File: src/rtl/gpio_host_pkg.sv
// gpio_host_pkg
// Shared definitions for the host-side GPIO streaming link:
//   - command op encodings (LOAD / RUN / SEND / reserved)
//   - link state enumeration
//   - default parameter values for the link top
// No ports; imported by gpio_host_link.
package gpio_host_pkg;

    localparam int DEFAULT_WORD_W      = 11;
    localparam int DEFAULT_CNT_W       = 16;
    localparam int DEFAULT_TIMEOUT_CYC = 65535;

    typedef enum logic [1:0] {
        OP_LOAD = 2'd0,
        OP_RUN  = 2'd1,
        OP_SEND = 2'd2,
        OP_RSVD = 2'd3
    } op_e;

    typedef enum logic [2:0] {
        ST_IDLE       = 3'd0,
        ST_PULSE      = 3'd1,
        ST_STREAM_IN  = 3'd2,
        ST_STREAM_OUT = 3'd3,
        ST_WAIT_DONE  = 3'd4,
        ST_RESP       = 3'd5
    } state_e;

    // True for ops that move words through the chip FIFOs.
    function automatic logic op_streams(input op_e op);
        return (op == OP_LOAD) || (op == OP_SEND);
    endfunction

endpackage

File: src/rtl/gpio_host_link.sv
// gpio_host_link
// Host-side driver for the accelerator GPIO streaming port, running in the
// io_clk domain. Accepts LOAD / RUN / SEND commands, pulses the matching
// chip strobe, streams words into the chip input FIFO (LOAD) or out of the
// chip output FIFO (SEND), waits for the chip's done level to rise and then
// returns a one-cycle response.
//
// Ports:
//   clk_i, rst_ni                 clock, asynchronous active-low reset
//   cmd_valid_i / cmd_ready_o     command handshake, cmd_op_i, cmd_len_i
//   src_valid_i / src_ready_o     source words (src_data_i) for LOAD
//   snk_valid_o / snk_ready_i     drained words (snk_data_o) for SEND
//   rsp_valid_o, rsp_err_o,       one-cycle response with error flag and
//   rsp_count_o                   number of words moved
//   busy_o                        high whenever the link is not idle
//   in_fifo_*                     chip input FIFO write side
//   out_fifo_*                    chip output FIFO read side
//   load_kdtree_o, fsm_start_o,   one-cycle control strobes to the chip
//   send_best_arr_o
//   load_done_i, fsm_done_i,      level done indications from the chip
//   send_done_i
module gpio_host_link
    import gpio_host_pkg::*;
#(
    parameter int WORD_W      = DEFAULT_WORD_W,
    parameter int CNT_W       = DEFAULT_CNT_W,
    parameter int TIMEOUT_CYC = DEFAULT_TIMEOUT_CYC
) (
    input  logic              clk_i,
    input  logic              rst_ni,

    input  logic              cmd_valid_i,
    output logic              cmd_ready_o,
    input  logic [1:0]        cmd_op_i,
    input  logic [CNT_W-1:0]  cmd_len_i,

    input  logic              src_valid_i,
    output logic              src_ready_o,
    input  logic [WORD_W-1:0] src_data_i,

    output logic              snk_valid_o,
    input  logic              snk_ready_i,
    output logic [WORD_W-1:0] snk_data_o,

    output logic              rsp_valid_o,
    output logic              rsp_err_o,
    output logic [CNT_W-1:0]  rsp_count_o,
    output logic              busy_o,

    output logic              in_fifo_wenq_o,
    output logic [WORD_W-1:0] in_fifo_wdata_o,
    input  logic              in_fifo_wfull_n_i,

    output logic              out_fifo_deq_o,
    input  logic [WORD_W-1:0] out_fifo_rdata_i,
    input  logic              out_fifo_rempty_n_i,

    output logic              load_kdtree_o,
    output logic              fsm_start_o,
    output logic              send_best_arr_o,

    input  logic              load_done_i,
    input  logic              fsm_done_i,
    input  logic              send_done_i
);

    // TIMEOUT_CYC - 1 is the last timer value spent in WAIT_DONE.
    localparam logic [31:0] TMR_LAST = 32'(TIMEOUT_CYC - 1);

    state_e             state_q, state_d;
    op_e                op_q, op_d;
    logic [CNT_W-1:0]   remaining_q, remaining_d;
    logic [CNT_W-1:0]   count_q, count_d;
    logic               err_q, err_d;
    logic               done_q, done_d;
    logic               done_seen_q, done_seen_d;
    logic [31:0]        timer_q, timer_d;

    logic               rsp_valid_q, busy_q;
    logic               load_kdtree_q, fsm_start_q, send_best_arr_q;

    logic               cmd_accept;
    op_e                cmd_op;
    logic               words_left;
    logic               in_xfer, out_xfer, xfer;
    logic               done_sel, done_rise;
    logic               done_window;
    logic               timeout_hit;

    assign cmd_op     = op_e'(cmd_op_i);
    assign cmd_accept = cmd_valid_i && (state_q == ST_IDLE);
    assign words_left = (remaining_q != '0);

    // Done level selected by the latched op. done_q tracks it every cycle,
    // so a level that is already high when an op starts never looks like a
    // rise once the first post-PULSE cycle has been registered.
    always_comb begin
        case (op_q)
            OP_LOAD: done_sel = load_done_i;
            OP_RUN:  done_sel = fsm_done_i;
            OP_SEND: done_sel = send_done_i;
            default: done_sel = 1'b0;
        endcase
    end

    assign done_rise   = done_sel && !done_q;
    // During PULSE done_q still reflects the previous op's selection, so
    // rises are only trusted from the following cycle onward.
    assign done_window = (state_q == ST_STREAM_IN) || (state_q == ST_STREAM_OUT) ||
                         (state_q == ST_WAIT_DONE);
    assign timeout_hit = (TIMEOUT_CYC != 0) && (state_q == ST_WAIT_DONE) &&
                         (timer_q == TMR_LAST);

    // ------------------------------------------------------------------
    // FSM: state register
    // ------------------------------------------------------------------
    always_ff @(posedge clk_i or negedge rst_ni) begin
        if (!rst_ni) begin
            state_q <= ST_IDLE;
        end else begin
            state_q <= state_d;
        end
    end

    // ------------------------------------------------------------------
    // FSM: next-state logic
    // ------------------------------------------------------------------
    always_comb begin
        state_d = state_q;
        case (state_q)
            ST_IDLE: begin
                if (cmd_accept) begin
                    state_d = (cmd_op == OP_RSVD) ? ST_RESP : ST_PULSE;
                end
            end
            ST_PULSE: begin
                if (op_streams(op_q) && words_left) begin
                    state_d = (op_q == OP_LOAD) ? ST_STREAM_IN : ST_STREAM_OUT;
                end else begin
                    state_d = ST_WAIT_DONE;
                end
            end
            ST_STREAM_IN,
            ST_STREAM_OUT: begin
                if (xfer && (remaining_q == CNT_W'(1))) begin
                    state_d = ST_WAIT_DONE;
                end
            end
            ST_WAIT_DONE: begin
                // A rise on the current edge counts, so RESP follows the
                // sampling edge directly.
                if (done_seen_q || done_rise || timeout_hit) begin
                    state_d = ST_RESP;
                end
            end
            ST_RESP: state_d = ST_IDLE;
            default: state_d = ST_IDLE;
        endcase
    end

    // ------------------------------------------------------------------
    // FSM: combinational outputs (FIFO handshakes)
    // ------------------------------------------------------------------
    always_comb begin
        cmd_ready_o     = (state_q == ST_IDLE);
        in_xfer         = (state_q == ST_STREAM_IN) && src_valid_i &&
                          in_fifo_wfull_n_i && words_left;
        snk_valid_o     = (state_q == ST_STREAM_OUT) && out_fifo_rempty_n_i && words_left;
        out_xfer        = snk_valid_o && snk_ready_i;
        src_ready_o     = in_xfer;
        in_fifo_wenq_o  = in_xfer;
        in_fifo_wdata_o = src_data_i;
        out_fifo_deq_o  = out_xfer;
        snk_data_o      = out_fifo_rdata_i;
        xfer            = in_xfer || out_xfer;
    end

    // ------------------------------------------------------------------
    // Command, counter, done and timeout bookkeeping
    // ------------------------------------------------------------------
    always_comb begin
        op_d        = op_q;
        remaining_d = remaining_q;
        count_d     = count_q;
        err_d       = err_q;
        done_seen_d = done_seen_q;
        done_d      = done_sel;
        timer_d     = (state_q == ST_WAIT_DONE) ? (timer_q + 32'd1) : 32'd0;

        if (cmd_accept) begin
            op_d        = cmd_op;
            remaining_d = cmd_len_i;
            count_d     = '0;
            err_d       = (cmd_op == OP_RSVD);
            done_seen_d = 1'b0;
        end

        if (xfer) begin
            remaining_d = remaining_q - CNT_W'(1);
            count_d     = count_q + CNT_W'(1);
        end

        if (done_window && done_rise) begin
            done_seen_d = 1'b1;
        end

        // Timeout only flags an error when no done arrived in the same cycle.
        if (timeout_hit && !done_seen_q && !done_rise) begin
            err_d = 1'b1;
        end
    end

    always_ff @(posedge clk_i or negedge rst_ni) begin
        if (!rst_ni) begin
            op_q            <= OP_LOAD;
            remaining_q     <= '0;
            count_q         <= '0;
            err_q           <= 1'b0;
            done_q          <= 1'b0;
            done_seen_q     <= 1'b0;
            timer_q         <= 32'd0;
            rsp_valid_q     <= 1'b0;
            busy_q          <= 1'b0;
            load_kdtree_q   <= 1'b0;
            fsm_start_q     <= 1'b0;
            send_best_arr_q <= 1'b0;
        end else begin
            op_q            <= op_d;
            remaining_q     <= remaining_d;
            count_q         <= count_d;
            err_q           <= err_d;
            done_q          <= done_d;
            done_seen_q     <= done_seen_d;
            timer_q         <= timer_d;
            // Registered outputs are computed from the next state so they
            // line up with the state they describe.
            rsp_valid_q     <= (state_d == ST_RESP);
            busy_q          <= (state_d != ST_IDLE);
            load_kdtree_q   <= (state_d == ST_PULSE) && (op_d == OP_LOAD);
            fsm_start_q     <= (state_d == ST_PULSE) && (op_d == OP_RUN);
            send_best_arr_q <= (state_d == ST_PULSE) && (op_d == OP_SEND);
        end
    end

    assign rsp_valid_o     = rsp_valid_q;
    assign rsp_err_o       = err_q;
    assign rsp_count_o     = count_q;
    assign busy_o          = busy_q;
    assign load_kdtree_o   = load_kdtree_q;
    assign fsm_start_o     = fsm_start_q;
    assign send_best_arr_o = send_best_arr_q;

endmodule

File: config.mk
export PLATFORM = ihp-sg13g2
export DESIGN_NAME = gpio_host_link
export DESIGN_NICKNAME = d
export VERILOG_FILES = /design/src/rtl/gpio_host_pkg.sv /design/src/rtl/gpio_host_link.sv
export SDC_FILE = /design/constraint.sdc
export NUM_CORES = 1
export LEC_CHECK = 0
export BUFFER_PORTS_ARGS = -buffer_cell sg13g2_buf_1
export CORE_MARGIN = 25
export CORE_UTILIZATION = 57
export DETAILED_ROUTE_END_ITERATION = 10
export PLACE_DENSITY_LB_ADDON = 0.1
export SYNTH_ARGS = -nofsm -noshare
export SYNTH_HDL_FRONTEND = slang
export SYNTH_SLANG_ARGS = --single-unit
File: constraint.sdc
create_clock -name clk_i -period 2.1 [get_ports clk_i]
set_input_delay 0.42 -clock clk_i [delete_from_list [all_inputs] [get_ports clk_i]]
set_output_delay 0.42 -clock clk_i [all_outputs]
set_load 0.02 [all_outputs]
# After elaboration in Yosys (flattened, before gate mapping)
# Cells that the tools add are included.
# Widths: inputs -> output; s select.
# op_classes
addsub	3
eq_ne	13
mux	18
n_reduce_logical	35
# ops
operator	n
$mux 16	4
$add 32x1->32 const B	1
$eq 32x16->1 const B	1
$mux 32	1
$logic_and 1x1->1	17
$add 16x1->16 const B	1
$eq 16x1->1 const B	1
$reduce_bool 16->1	1
$sub 16x1->16 const B	1
$mux 3	5
$pmux 3 s4	1
$eq 2x2->1 const B	3
$eq 3x1->1 const B	2
$eq 3x2->1 const B	2
$eq 3x3->1 const B	2
$logic_or 1x1->1	6
$reduce_bool 2->1	3
$mux 1	5
$eq 2x1->1 const B	2
$logic_not 2->1	2
$logic_not 1->1	3
$logic_not 3->1	1
$pmux 1 s3	1
$reduce_bool 3->1	1
2 further kinds	2
# word_totals
reg_bits	77
inputBits	50
word_cells	82

# Depth between registers and ports, before layout
# logic_depth
ltp_word	10
mapped_depth	8
ltp_nobuf	6

# Worst setup path after synthesis
# No wires, ideal clock.
# synth_path
path_type	flip-flop to output port
start	register remaining_q[8]
end	output port out_fifo_deq_o
arrival_time_ns	1.097
required_time_ns	1.680
path_slack_ns	0.583
stages_incl_launch_ff	7
n_path_buf	1
path_cell_list	dfrbpq_1 -> nor4_1 -> and2_1 -> nand3_1 -> buf_2 -> and4_1 -> and2_1
# synth_via
elab_chain_cells	3
# synth_rtl
element	line	rtl
start: declaration	gpio_host_link.sv:72	logic [CNT_W-1:0] remaining_q, remaining_d;
start signal: assignment	gpio_host_link.sv:229	remaining_q <= remaining_d;
$reduce_bool 16->1	gpio_host_link.sv:92	assign words_left = (remaining_q != '0);
$logic_and 1x1->1	gpio_host_link.sv:168	snk_valid_o = (state_q == ST_STREAM_OUT) && out_fifo_rempty_n_i && words_left;
named net snk_valid_o	gpio_host_link.sv:41	output logic snk_valid_o,
$logic_and 1x1->1	gpio_host_link.sv:169	out_xfer = snk_valid_o && snk_ready_i;
end: declaration	gpio_host_link.sv:54	output logic out_fifo_deq_o,
# The timed path passes the listed nets, and every way through them passes these cells.

# Final worst setup path
# layout_path
start	register remaining_q[1]
end	output port out_fifo_deq_o
# layout_via
elab_chain_cells	3
# layout_rtl
element	line
$reduce_bool 16->1	gpio_host_link.sv:92
$logic_and 1x1->1	gpio_host_link.sv:168
$logic_and 1x1->1	gpio_host_link.sv:169
# No other way between the ends.

==> results_dict.tcl <==
set metrics [dict create \
    start_util_pct 59.1 \
    postCtsHoldBufs 0 \
    ys_ff_latch 77 \
    clkSlewWorstSetupHoldPaths_ns 0.03 \
    cts_buffer_depth 2 \
    worst_ep_arrival_time_ns 1.48 \
    routed_wl_microns 12900 \
    clkSinkCount 77 \
    n_antenna_cell 0 \
    finClkSkew_ns 0.00951 \
    io_pins 99 \
    port_buffers 54 \
    track_usage_pct 7.00 \
    cp_slowest_cell "nor2b_1" \
    p_sw_share_pct 24.7 \
    slowest_delay_ns 0.22 \
    synth_area_sq_um 7270 \
    hold_class "in2reg" \
    rows 29 \
    nets 574 \
    grt_first_pass_wirelength_microns 21300 \
    dr_wl_metal3_microns 6420 \
    grt_pass1_vias 3493 \
    dieArea_sq_um 26600 \
    drc 0 \
    hold_violations 0 \
    post-route-period-util_pct 90.4 \
    cp_top_family "simple AND/OR/NAND/NOR gates" \
    metal2_length_microns 6240 \
    drv_fanout 1 \
    gp_congestion 0.541 \
    post_drt_wl_per_cell_microns 24.7 \
    crit_chain "nor3_1 -> nor2b_1 -> nand3_1 -> buf_4 -> and4_1 -> and2_1 -> buf_1" \
    drive_gt1_share_pct 4.95 \
    power_density_nw_per_um2 536 \
    tap_cells 0 \
    cap_viol_max_count 0 \
    power.internal_uw 3260 \
    synth_top_area_share_pct 51.9 \
    wl_metal4_microns 283 \
    synth.avg_cell_area_sq_um 16.1 \
    synth_area_leaders "dfrbpq_1 (52%), nor2_1 (5.8%), nand2_1 (4.2%), o21ai_1 (4.1%), xnor2_1 (3.4%)" \
    globalRoute.totalOverflow 0 \
    first_pass_iters 4 \
    power.share.sequential_pct 58.3 \
    area_growth_pct 11.0 \
    cts_tree "done" \
    synthCells 452 \
    post-synth-top-area-cell "dfrbpq_1" \
    status "finished, violations left" \
    switching_power_uw 1070 \
    finalSetupTns_ns 0 \
    ys.warnings.count 1 \
    viasPerCell 6.37 \
    max-slew-margin-rel_pct 83.0 \
    first_iter_violations 151 \
    antenna_found_initial 0 \
    clk_latency_ns 0.34 \
    vias 3342 \
    violations "max-fanout violations" \
    drt.antenna.violating_nets 0 \
    path_buf_inv 2 \
    max_freq_ghz 0.527 \
    cts_root_buf "buf_4" \
    fin_crit_ns 1.90 \
    comb_power_share_pct 19.5 \
    ys_types 31 \
    slew_violations 0 \
    grt_max_degree 17 \
    core-area_sq_um 12300 \
    cts-buffers-inserted 17 \
    cp_max_fo 5 \
    p_leak_uw 0.303 \
    max-vdd-ir-drop_uv 8040 \
    power.total_uw 4330 \
    worst_pin_slew_ns 0.426 \
    critPathKind "reg2out" \
    worstSetupStartpointType "flop" \
    chipHeight_microns 163 \
    syn-num-nets 502 \
    dp.final_hpwl_microns 9990 \
    required_ns 1.68 \
    pwr-share-clk_pct 22.1 \
    ys_seq_area_share_pct 51.9 \
    setup_viol_count_final 0 \
    rsz0062_at_grt "false" \
    critPathCaptureType "output port" \
    die_w_microns 163 \
    cts_max_level 4 \
]
[power groups by stage]
stage | registers (uW) | logic [uW] | clock network [uW]
2_1_floorplan | 2550 | 581 | 0
3_3_place_gp | 2530 | 825 | 0
3_5_place_dp | 2540 | 835 | 0
4_1_cts | 2520 | 842 | 977
5_1_grt | 2550 | 955 | 1050
6_report | 2520 | 845 | 958
[cells in the final DEF, fill, tap and decap left out]
cell type,n
a21o_1,3
a21oi_1,16
a21oi_2,2
a221oi_1,1
a22oi_1,8
and2_1,7
and3_1,3
and4_1,1
buf_1,86
buf_2,1
buf_4,2
buf_8,17
dfrbpq_1,77
inv_1,26
mux2_1,3
nand2_1,42
nand2b_1,5
nand3_1,27
nand3b_1,6
nand4_1,19
nor2_1,58
nor2b_1,5
nor3_1,18
nor3_2,1
nor4_1,12
nor4_2,3
o21ai_1,33
or2_1,6
or4_1,3
xnor2_1,17
xor2_1,17
[worst register-to-register path: stages (launching register included)]
cell	delay [ns]
dfrbpq_1	0.21
nor3_1	0.20
nor2b_1	0.22
nand3_1	0.12
buf_4	0.12
buf_1	0.07
a21oi_2	0.10
buf_1	0.19
a21oi_1	0.07
o21ai_1	0.10
[sequential cells by signal, summed over array words and instances, names as in the netlist]
signal	flops
fsm_start_o	1
op_q	2
load_kdtree_o	1
rsp_err_o	1
send_best_arr_o	1
remaining_q	16
done_q	1
rsp_valid_o	1
done_seen_q	1
rsp_count_o	16
state_q	3
busy_o	1
timer_q	32
[cell usage after synthesis, drive strengths merged]
cell type  instances
dfrbpq            77
nor2              58
nand2             42
buf               36
o21ai             33
nand3             27
inv               23
nand4             19
nor3              19
a21oi             18
xnor2             17
xor2              17
nor4              15
a22oi              8
and2               7
nand3b             6
or2                6
nand2b             5
nor2b              5
a21o               3
and3               3
mux2               3
or4                3
a221oi             1
and4               1
[logic make-up after synthesis]
kind of cell / Yosys count / share of synthesized area, %
AO/OA/AOI/OAI: 63 / 8.43
multiplexers: 3 / 0.749
AND/OR/NAND/NOR: 216 / 26.4
flip-flops: 77 / 51.9
XOR/XNOR: 34 / 6.79
buffers and inverters: 59 / 5.71
[layout make-up]
class	instances	area, sq um
sequential	77	3770
clock buffer	17	392
clock inverter	3	16.3
fill	621	4240
inverter	23	125
multi-input combinational	316	3100
timing repair buffer	89	671
[per-layer routing]
layer / GRT usage (%) / share of wire [%] / vias up
Metal5: 0 / 0 / -
Metal1: - / - / 1743
Metal3: 12.1 / 50 / 70
Metal2: 16.1 / 48 / 1529
Metal4: 0.189 / 2.2 / 0
[through the flow]
| stage | util [%] | worst slack (ns) | std cells | area [sq um] | hold WS (ns) |
|---|---|---|---|---|---|
| floorplan | - | 0.583 | 452 | 7270 | 0.266 |
| global placement | 61.9 | 0.441 | 502 | 7620 | 0.281 |
| detailed placement | 62.0 | 0.387 | 503 | 7630 | 0.282 |
| CTS | 65.3 | 0.0146 | 523 | 8040 | 0.243 |
| global route | 65.6 | 0.0868 | 525 | 8070 | 0.222 |
| finish | 65.6 | 0.203 | 525 | 8070 | 0.250 |
[path summary, 6_finish.rpt]
check / slack (ns) / depth (start not counted) / startpoint / end
max in group asynchronous: 1.03 / 4 / rst_ni / op_q[1]
hold / removal: 0.25 / 2 / cmd_op_i[1] / load_kdtree_o
setup / recovery: 0.20 / 7 / remaining_q[1] / out_fifo_deq_o
min in group asynchronous: 0.44 / 1 / rst_ni / remaining_q[11]
setup reg to reg: 0.57 / 9 / remaining_q[1] / rsp_count_o[4]
hold reg to reg: 0.29 / 2 / remaining_q[7] / remaining_q[7]
[what timing repair did]
| action | in CTS | in global routing |
|---|---|---|
| resized for setup | 0 | 1 |
| endpoints found under the setup margin | 0 | 2 |
| setup buffers | 0 | 2 |
No activity file was read; power rests on OpenSTA's default activity.
